**config.mk**
```make
export PLATFORM = ihp-sg13g2
export DESIGN_NAME = merge_core_flat
export DESIGN_NICKNAME = d
export VERILOG_FILES = /design/src/rtl/merge_core_if.sv /design/src/rtl/merge_core.sv /design/src/flat_wrapper.sv
export SDC_FILE = /design/constraint.sdc
export NUM_CORES = 1
export LEC_CHECK = 0
export BUFFER_PORTS_ARGS = -buffer_cell sg13g2_buf_4
export CORE_MARGIN = 20
export CORE_UTILIZATION = 60
export CTS_CLUSTER_DIAMETER = 150
export DETAILED_ROUTE_END_ITERATION = 10
export GPL_ROUTABILITY_DRIVEN = 1
export GPL_TIMING_DRIVEN = 0
export PLACE_DENSITY = 0.82
export SLEW_MARGIN = 20
export SYNTH_ARGS = -nofsm -noshare
export SYNTH_HDL_FRONTEND = slang
export SYNTH_HIERARCHICAL = 1
export SYNTH_SLANG_ARGS = --single-unit
```
**constraint.sdc**
```tcl
create_clock -name i_clk -period 3.6 [get_ports i_clk]
set_input_delay 0.72 -clock i_clk [delete_from_list [all_inputs] [get_ports i_clk]]
set_output_delay 0.72 -clock i_clk [all_outputs]
set_load 0.1 [all_outputs]
```
**src/rtl/merge_core_if.sv**
```systemverilog
// rtl/merge_core_if.sv - handshake bundle between merge_core and its upstream/downstream FIFOs
interface merge_core_if;
    logic [31:0] i_fifo_1;
    logic        i_fifo_1_empty;
    logic [31:0] i_fifo_2;
    logic        i_fifo_2_empty;
    logic        i_fifo_out_ready;
    logic        o_fifo_1_read;
    logic        o_fifo_2_read;
    logic        o_out_fifo_write;
    logic [31:0] o_data;

    modport slave (
        input  i_fifo_1, i_fifo_1_empty, i_fifo_2, i_fifo_2_empty, i_fifo_out_ready,
        output o_fifo_1_read, o_fifo_2_read, o_out_fifo_write, o_data
    );

    modport master (
        output i_fifo_1, i_fifo_1_empty, i_fifo_2, i_fifo_2_empty, i_fifo_out_ready,
        input  o_fifo_1_read, o_fifo_2_read, o_out_fifo_write, o_data
    );
endinterface

```
**src/rtl/merge_core.sv**
```systemverilog
// rtl/merge_core.sv - two-way merge of non-increasing zero-terminated key runs
module merge_fifo #(
    parameter int DEPTH = 4,
    parameter int AW    = $clog2(DEPTH)
) (
    input  logic        i_clk,
    input  logic        i_rst,
    input  logic        i_push,
    input  logic [31:0] i_din,
    input  logic        i_pop,
    output logic [31:0] o_head,
    output logic        o_empty,
    output logic        o_full
);
    localparam logic [AW:0] L_FULL = DEPTH[AW:0];

    logic [31:0]   r_mem [DEPTH];
    logic [AW-1:0] r_wr;
    logic [AW-1:0] r_rd;
    logic [AW:0]   r_count;

    always_ff @(posedge i_clk or posedge i_rst) begin
        if (i_rst) begin
            r_wr    <= '0;
            r_rd    <= '0;
            r_count <= '0;
            for (int i = 0; i < DEPTH; i++) r_mem[i] <= '0;
        end else begin
            if (i_push) begin
                r_mem[r_wr] <= i_din;
                r_wr        <= r_wr + 1'b1;
            end
            if (i_pop) r_rd <= r_rd + 1'b1;
            case ({i_push, i_pop})
                2'b10:   r_count <= r_count + 1'b1;
                2'b01:   r_count <= r_count - 1'b1;
                default: r_count <= r_count;
            endcase
        end
    end

    assign o_head  = r_mem[r_rd];
    assign o_empty = (r_count == '0);
    assign o_full  = (r_count == L_FULL);
endmodule

module merge_core #(
    parameter int DEPTH = 4
) (
    input  logic         i_clk,
    input  logic         i_rst,
    merge_core_if.slave  bus
);
    logic [31:0] w_head_a, w_head_b, w_head_c, w_din_c;
    logic        w_empty_a, w_empty_b, w_empty_c;
    logic        w_full_a, w_full_b, w_full_c;
    logic        w_pop_a, w_pop_b, w_pop_c, w_push_c;
    logic        w_read_1, w_read_2, w_merge_en;

    assign w_pop_c    = ~i_rst & ~w_empty_c & bus.i_fifo_out_ready;
    assign w_merge_en = ~i_rst & ~w_empty_a & ~w_empty_b & (~w_full_c | w_pop_c);

    // A double-zero collapses both terminators into one; ties go to stream A.
    always_comb begin
        w_pop_a  = 1'b0;
        w_pop_b  = 1'b0;
        w_push_c = 1'b0;
        w_din_c  = '0;
        if (w_merge_en) begin
            w_push_c = 1'b1;
            if (w_head_a == '0 && w_head_b == '0) begin
                w_pop_a = 1'b1;
                w_pop_b = 1'b1;
            end else if (w_head_a == '0) begin
                w_din_c = w_head_b;
                w_pop_b = 1'b1;
            end else if (w_head_b == '0 || w_head_a >= w_head_b) begin
                w_din_c = w_head_a;
                w_pop_a = 1'b1;
            end else begin
                w_din_c = w_head_b;
                w_pop_b = 1'b1;
            end
        end
    end

    assign w_read_1 = ~i_rst & ~bus.i_fifo_1_empty & (~w_full_a | w_pop_a);
    assign w_read_2 = ~i_rst & ~bus.i_fifo_2_empty & (~w_full_b | w_pop_b);

    merge_fifo #(.DEPTH(DEPTH)) u_fifo_a (
        .i_clk(i_clk), .i_rst(i_rst), .i_push(w_read_1), .i_din(bus.i_fifo_1),
        .i_pop(w_pop_a), .o_head(w_head_a), .o_empty(w_empty_a), .o_full(w_full_a)
    );

    merge_fifo #(.DEPTH(DEPTH)) u_fifo_b (
        .i_clk(i_clk), .i_rst(i_rst), .i_push(w_read_2), .i_din(bus.i_fifo_2),
        .i_pop(w_pop_b), .o_head(w_head_b), .o_empty(w_empty_b), .o_full(w_full_b)
    );

    merge_fifo #(.DEPTH(DEPTH)) u_fifo_c (
        .i_clk(i_clk), .i_rst(i_rst), .i_push(w_push_c), .i_din(w_din_c),
        .i_pop(w_pop_c), .o_head(w_head_c), .o_empty(w_empty_c), .o_full(w_full_c)
    );

    assign bus.o_fifo_1_read    = w_read_1;
    assign bus.o_fifo_2_read    = w_read_2;
    assign bus.o_out_fifo_write = w_pop_c;
    // An empty C may point at a stale slot, so its head is masked.
    assign bus.o_data           = (i_rst | w_empty_c) ? 32'd0 : w_head_c;
endmodule

```
**src/flat_wrapper.sv**
```systemverilog
// flat-port wrapper written by rule: the top's interface ports become plain ports
module merge_core_flat 
#(
    parameter int DEPTH = 4
)
  (i_clk, i_rst, bus_i_fifo_1, bus_i_fifo_1_empty, bus_i_fifo_2, bus_i_fifo_2_empty, bus_i_fifo_out_ready, bus_o_fifo_1_read, bus_o_fifo_2_read, bus_o_out_fifo_write, bus_o_data);
  merge_core_if bus_i ();
  input  logic i_clk;
  input  logic i_rst;
  input wire logic [$bits(bus_i.i_fifo_1)-1:0] bus_i_fifo_1;
  input wire logic [$bits(bus_i.i_fifo_1_empty)-1:0] bus_i_fifo_1_empty;
  input wire logic [$bits(bus_i.i_fifo_2)-1:0] bus_i_fifo_2;
  input wire logic [$bits(bus_i.i_fifo_2_empty)-1:0] bus_i_fifo_2_empty;
  input wire logic [$bits(bus_i.i_fifo_out_ready)-1:0] bus_i_fifo_out_ready;
  output wire logic [$bits(bus_i.o_fifo_1_read)-1:0] bus_o_fifo_1_read;
  output wire logic [$bits(bus_i.o_fifo_2_read)-1:0] bus_o_fifo_2_read;
  output wire logic [$bits(bus_i.o_out_fifo_write)-1:0] bus_o_out_fifo_write;
  output wire logic [$bits(bus_i.o_data)-1:0] bus_o_data;
  assign bus_i.i_fifo_1 = bus_i_fifo_1;
  assign bus_i.i_fifo_1_empty = bus_i_fifo_1_empty;
  assign bus_i.i_fifo_2 = bus_i_fifo_2;
  assign bus_i.i_fifo_2_empty = bus_i_fifo_2_empty;
  assign bus_i.i_fifo_out_ready = bus_i_fifo_out_ready;
  assign bus_o_fifo_1_read = bus_i.o_fifo_1_read;
  assign bus_o_fifo_2_read = bus_i.o_fifo_2_read;
  assign bus_o_out_fifo_write = bus_i.o_out_fifo_write;
  assign bus_o_data = bus_i.o_data;
  merge_core #(.DEPTH(DEPTH)) u_core (.i_clk(i_clk), .i_rst(i_rst), .bus(bus_i));
endmodule
```
==> impl_metrics.yaml, run 1 <==
timing:
  fmax_mhz: 292
  whs_ns: 0.297
  drv_slew: 0
  fin_crit_sh: 0.950
  fanout_violations: 0
  skew_ns: 0.0105
  setup_viol: 0
  tns_ns: 0
  period_needed_ns: 3.42
  fin_ws_ns: 0.180
  maxSlewHeadroom: 0.807
  final_hold_viol_count: 0
  worst_slew_pin_slew_ns: 0.485
critical_path:
  slowest_stage: "mux4_1"
  r2r_slack_ns: 0.20
  critPathMaxStageDelay_ns: 0.35
  crit_family: "buffers and inverters"
  crit_buf_inv: 7
  crit_path_end_kind: "output pin"
  path_class: "reg2out"
  worstPathArrival_ns: 2.70
  required_ns: 2.88
  crit_chain: "buf_4 -> buf_4 -> buf_4 -> mux4_1 -> xor2_1 -> nor4_1 -> nand4_1 -> a221oi_1 -> buf_2 -> buf_1 -> or3_2 -> a221oi_1 -> buf_2 -> buf_8"
  startpoint_type: "flop"
  cpMostUsedCell: "buf_4"
  cp_max_fo: 8
floorplanning:
  tap_cells: 0
  io_pins: 104
  rows: 63
  core-area_um2: 57800
  dieWidth_um: 283
  die_h_um: 283
  dieArea_um2: 80200
  start_util: 0.613
placed_design:
  place_ws_ns: -0.472
  dpl.hpwl_um: 50500
  dp.cells: 1557
  routabilityCongestion: 0.493
  io_buffers: 103
synth:
  synth.top_cells.by_area: "dfrbpq_1 (56%), mux2_1 (21%), mux4_1 (10%), and2_1 (2.4%), buf_8 (1.5%)"
  ys_ff_latch: 405
  synth_fp_nets: 1385
  ys_seq_area_frac: 0.559
  syn_area_per_cell_um2: 27.0
  netlist-cell-type-count: 35
  synth_area_leader_cell: "dfrbpq_1"
  synthCells: 1316
  ys_warn_count: 7
  synth_top_area_frac: 0.559
  ys.flop_type: "dfrbpq_1"
  synth_area_um2: 35500
finish:
  mostFrequentLayoutCell: "mux2_1"
  fillers: 2192
  area_growth_pct: 15.9
  layoutNonFillerInstCount: 1648
  final_cell_mix: "mux2_1 (409), dfrbpq_1 (404), buf_1 (155), buf_4 (128), mux4_1 (96)"
  final_nets: 1713
  antenna_cells: 0
  post-route-util: 0.711
  drive_gt1_frac: 0.173
pwr:
  peakVddDrop_v: 0.0107
  power_switching_mw: 5.76
  power.share.clock: 0.172
  combPwrFrac: 0.380
  power_leakage_nw: 1430
  intPower_mw: 15.9
  seq_power_share: 0.448
  switching_share: 0.266
  pwr_density_cell_nw_per_um2: 526
route:
  dr.first_iter.drc_count: 537
  wire_per_inst_um: 40.0
  wl_metal4_um: 2050
  first_pass_iters: 4
  dr_wl_metal3_um: 29400
  metal2Wirelength_um: 34500
  route.final.wire_length_um: 66000
  vias: 11900
  drc: 0
  ant_nets: 0
  vias_per_cell: 7.19
clocking:
  cts_root_buf: "buf_8"
  ctsHtreeMaxLevel: 3
  cts_num_sinks: 405
  clockBufferDepth: 3
  cts_tree: "built"
  clkTransAtPathRegs_ns: 0.03
  clk_latency_ns: 0.34
  cts_hold_buf: 0
  cts_buffers: 60
grt:
  grt_max_degree: 11
  grt_pass1_vias: 12900
  grt-ovfl-total: 0
  grt_pass1_wl_um: 99000
  grt_use_total: 0.106
  antenna_found_initial: 0
run_status:
  status: "finished clean"
job:
  maxCapViolations: 0
worst_hold_path:
  hp-class: "reg2reg"
sequential cells by signal, summed over array words and instances (netlist names):
name	flops
u_core/u_fifo_b/r_mem	128
u_core/u_fifo_b/r_wr	2
u_core/u_fifo_a/r_wr	2
u_core/u_fifo_c/r_count	3
u_core/u_fifo_a/r_rd	2
u_core/u_fifo_b/r_rd	2
u_core/u_fifo_c/r_rd	2
u_core/u_fifo_a/r_mem	128
u_core/u_fifo_a/r_count	3
u_core/u_fifo_b/r_count	3
u_core/u_fifo_c/r_mem	128
u_core/u_fifo_c/r_wr	2
logic make-up after synthesis:
group / Yosys count / synth area share
muxes: 514 / 0.317
buffers and inverters: 104 / 0.0400
xor gates and xnor gates: 38 / 0.0155
and+or+nand+nor: 226 / 0.0592
AOI/OAI and AO/OA: 29 / 0.00884
DFF: 405 / 0.559
through the flow:
step / instance area (um2) / power, mW
6_report: 41100 / 21.6
5_1_grt: 41100 / 22.5
4_1_cts: 40900 / 21.5
3_5_place_dp: 38000 / 17.7
3_3_place_gp: 37000 / 17.4
2_1_floorplan: 35500 / 15.7
worst paths after layout:
| kind | from | depth (start not counted) | to |
|---|---|---|---|
| worst min-delay path | u_core/u_fifo_c/r_count[2] | 1 | u_core/u_fifo_c/r_count[2] |
| worst max register to register | u_core/u_fifo_a/r_rd[0] | 20 | u_core/u_fifo_b/r_mem[10] |
| min in group asynchronous | i_rst | 3 | u_core/u_fifo_b/r_mem[8] |
| worst max-delay path | u_core/u_fifo_a/r_rd[0] | 14 | bus_o_fifo_2_read |
| worst min register to register | u_core/u_fifo_c/r_count[2] | 1 | u_core/u_fifo_c/r_count[2] |
| max in group asynchronous | i_rst | 6 | u_core/u_fifo_c/r_mem[51] |
cell type report:
cell class	instances	area [um2]	share of cell area
sequential	405	19800	0.482
multi-input combinational	807	14200	0.346
timing repair buffer	268	2860	0.0695
clock buffer	66	2780	0.0675
buffer	83	1280	0.0312
inverter	19	142	0.00344
power groups by stage:
stage	Sequential (mW)	Combinational (mW)	Clock [mW]
finish	9.70	8.23	3.72
global route	9.85	8.73	3.87
CTS	9.68	8.12	3.72
detailed placement	9.72	8.02	0
global placement	9.71	7.66	0
floorplan	9.48	6.23	0
Yosys cell counts (10+ instances only):
master / count
nor2_1: 22
mux4_1: 96
buf_2: 20
xnor2_1: 21
nor2b_1: 17
nor4_1: 10
and2_1: 93
buf_1: 19
nand2_1: 16
mux2_1: 409
xor2_1: 17
buf_8: 22
o21ai_1: 12
inv_1: 16
buf_4: 21
nand2b_1: 25
dfrbpq_1: 405
per-layer routing:
layer / vias up / global-route usage / part of all wire
Metal1: 5891 / - / -
Metal2: 5735 / 0.259 / 0.52
Metal3: 225 / 0.171 / 0.45
Metal4: 0 / 0.00380 / 0.031
Metal5: - / 0 / 0
what timing repair did:
action,CTS,global route
setup buffers,12,14
endpoints found under the setup margin,216,194
hold endpoints to repair,0,0
pin swaps,3,7
resized for setup,9,24
Note: power is estimated with default switching activity, not from simulation.
==> run 2, diff against run 1 <==
==> constraint.sdc (replaced) <==
create_clock -name i_clk -period 3.6 [get_ports i_clk]
set_input_delay 0.54 -clock i_clk [delete_from_list [all_inputs] [get_ports i_clk]]
set_output_delay 0.54 -clock i_clk [all_outputs]
set_load 0.1 [all_outputs]
==> run 2 against run 1 <==
  * Clock skew grew 0.0012 ns
  * Sequential power is essentially flat
  * Non-clock buffer count shrank 4
  * Register-to-register slack lost 0.08 ns
  * Via count shrank 0.24%
  * Die area is the same
  * Clock power is essentially flat
  * Utilization shrank 0.22 points
  * Critical path depth grew 6
  * Largest cell class unchanged
  * Setup slack lost 0.061 ns
==> impl_metrics.yaml, run 2 (synthesis gave the netlist of run 1 again) <==
run_status:
  status: "finished clean"
timing:
  whs_ns: 0.296
  period_needed_ns: 3.48
  final_hold_viol_count: 0
  worst_slew_pin_slew_ns: 0.488
  fanout_violations: 0
  tns_ns: 0
  fin_crit_sh: 0.967
  setup_viol: 0
  maxSlewHeadroom: 0.806
  drv_slew: 0
  fmax_mhz: 287
  skew_ns: 0.0117
route:
  vias: 11800
  dr.first_iter.drc_count: 564
  route.final.wire_length_um: 65900
  wire_per_inst_um: 40.1
  first_pass_iters: 4
  ant_nets: 0
  drc: 0
  vias_per_cell: 7.19
clocking:
  ctsHtreeMaxLevel: 3
  clockBufferDepth: 3
  cts_root_buf: "buf_8"
  clkTransAtPathRegs_ns: 0.03
  cts_buffers: 60
  cts_hold_buf: 0
  cts_num_sinks: 405
  cts_tree: "built"
  clk_latency_ns: 0.34
floorplanning:
  start_util: 0.613
  core-area_um2: 57800
  die_h_um: 283
  io_pins: 104
  dieArea_um2: 80200
  rows: 63
  tap_cells: 0
  dieWidth_um: 283
critical_path:
  cp_max_fo: 8
  startpoint_type: "flop"
  worstPathArrival_ns: 3.69
  crit_path_end_kind: "flop"
  path_class: "reg2reg"
  critPathMaxStageDelay_ns: 0.36
  slowest_stage: "mux4_1"
  crit_chain: "buf_4 -> buf_4 -> buf_4 -> mux4_1 -> xnor2_1 -> nand3_1 -> nor4_2 -> buf_1 -> a221oi_1 -> a221oi_1 -> nor3_2 -> buf_8 -> o21ai_1 -> buf_2 -> buf_16 -> nand2_1 -> nor2_2 -> buf_8 -> buf_1 -> mux2_1"
  required_ns: 3.81
  cpMostUsedCell: "buf_4"
grt:
  grt_use_total: 0.106
  grt-ovfl-total: 0
  grt_pass1_vias: 12900
  grt_max_degree: 11
  grt_pass1_wl_um: 98900
  antenna_found_initial: 0
placed_design:
  dpl.hpwl_um: 50500
  routabilityCongestion: 0.493
  io_buffers: 103
  dp.cells: 1557
finish:
  drive_gt1_frac: 0.169
  mostFrequentLayoutCell: "mux2_1"
  area_growth_pct: 15.5
  final_nets: 1709
  final_cell_mix: "mux2_1 (409), dfrbpq_1 (405), buf_1 (157), buf_4 (128), mux4_1 (96)"
  layoutNonFillerInstCount: 1644
  antenna_cells: 0
  top_regs: "u_core/u_fifo_a/r_mem x128, u_core/u_fifo_b/r_mem x128, u_core/u_fifo_c/r_mem x128"
pwr:
  power_leakage_nw: 1430
  peakVddDrop_v: 0.00754
  pwr_density_cell_nw_per_um2: 527
worst_hold_path:
  hp-class: "reg2reg"
job:
  maxCapViolations: 0
run 2: layout make-up:
type,count,area [um2]
inverters,19,142
repair buffers,263,2730
plain buffers,84,1280
clock buffers,66,2780
multi-input cells,807,14200
fillers,2211,16800
flip-flops and latches,405,19800
run 2: worst max-delay path: cells and delay by family (launching register included):
kind	cells	cell delay, ns
buf+inv	9	1.28
simple gates	5	0.79
mux	2	0.59
compound gates	3	0.41
flops	1	0.17
xor+xnor	1	0.12
run 2: worst paths after layout:
kind	start	to	slack (ns)	depth (start not counted)
min reg2reg	u_core/u_fifo_c/r_count[2]	u_core/u_fifo_c/r_count[2]	0.30	1
min	u_core/u_fifo_c/r_count[2]	u_core/u_fifo_c/r_count[2]	0.30	1
max	u_core/u_fifo_a/r_rd[0]	u_core/u_fifo_a/r_mem[87]	0.12	20
min in group asynchronous	i_rst	u_core/u_fifo_b/r_mem[8]	0.70	3
max reg2reg	u_core/u_fifo_a/r_rd[0]	u_core/u_fifo_a/r_mem[87]	0.12	20
max in group asynchronous	i_rst	u_core/u_fifo_c/r_mem[51]	2.12	6
run 2: what timing repair did:
action                                  in CTS  in global routing
gates resized for setup                      9                  9
pin swaps                                    3                  5
endpoints found under the setup margin     216                176
setup buffers                               11                 10
run 2: per-stage QoR:
stage                      util  total power [mW]  worst slack (ns)  area [um2]
final                     0.709              21.6             0.119       41000
after global routing      0.709              22.4           -0.0195       41000
after CTS                 0.707              21.5            0.0795       40900
after detailed placement  0.657              17.7            -0.472       38000
after global placement    0.639              17.4            -0.340       37000
after floorplan               -              15.7            0.0248       35500
run 2: layer usage:
layer   up-vias  track usage  wire [um]
Metal1     5887            -          -
Metal2     5731        0.259      34400
Metal3      205        0.171      29400
Metal4        0      0.00359       2010
Metal5        -            0          0
run 2: power by group:
group          total, mW  switching (mW)  internal (mW)
clock network       3.71            1.27           2.45
registers           9.69           0.736           8.96
logic               8.18            3.75           4.43
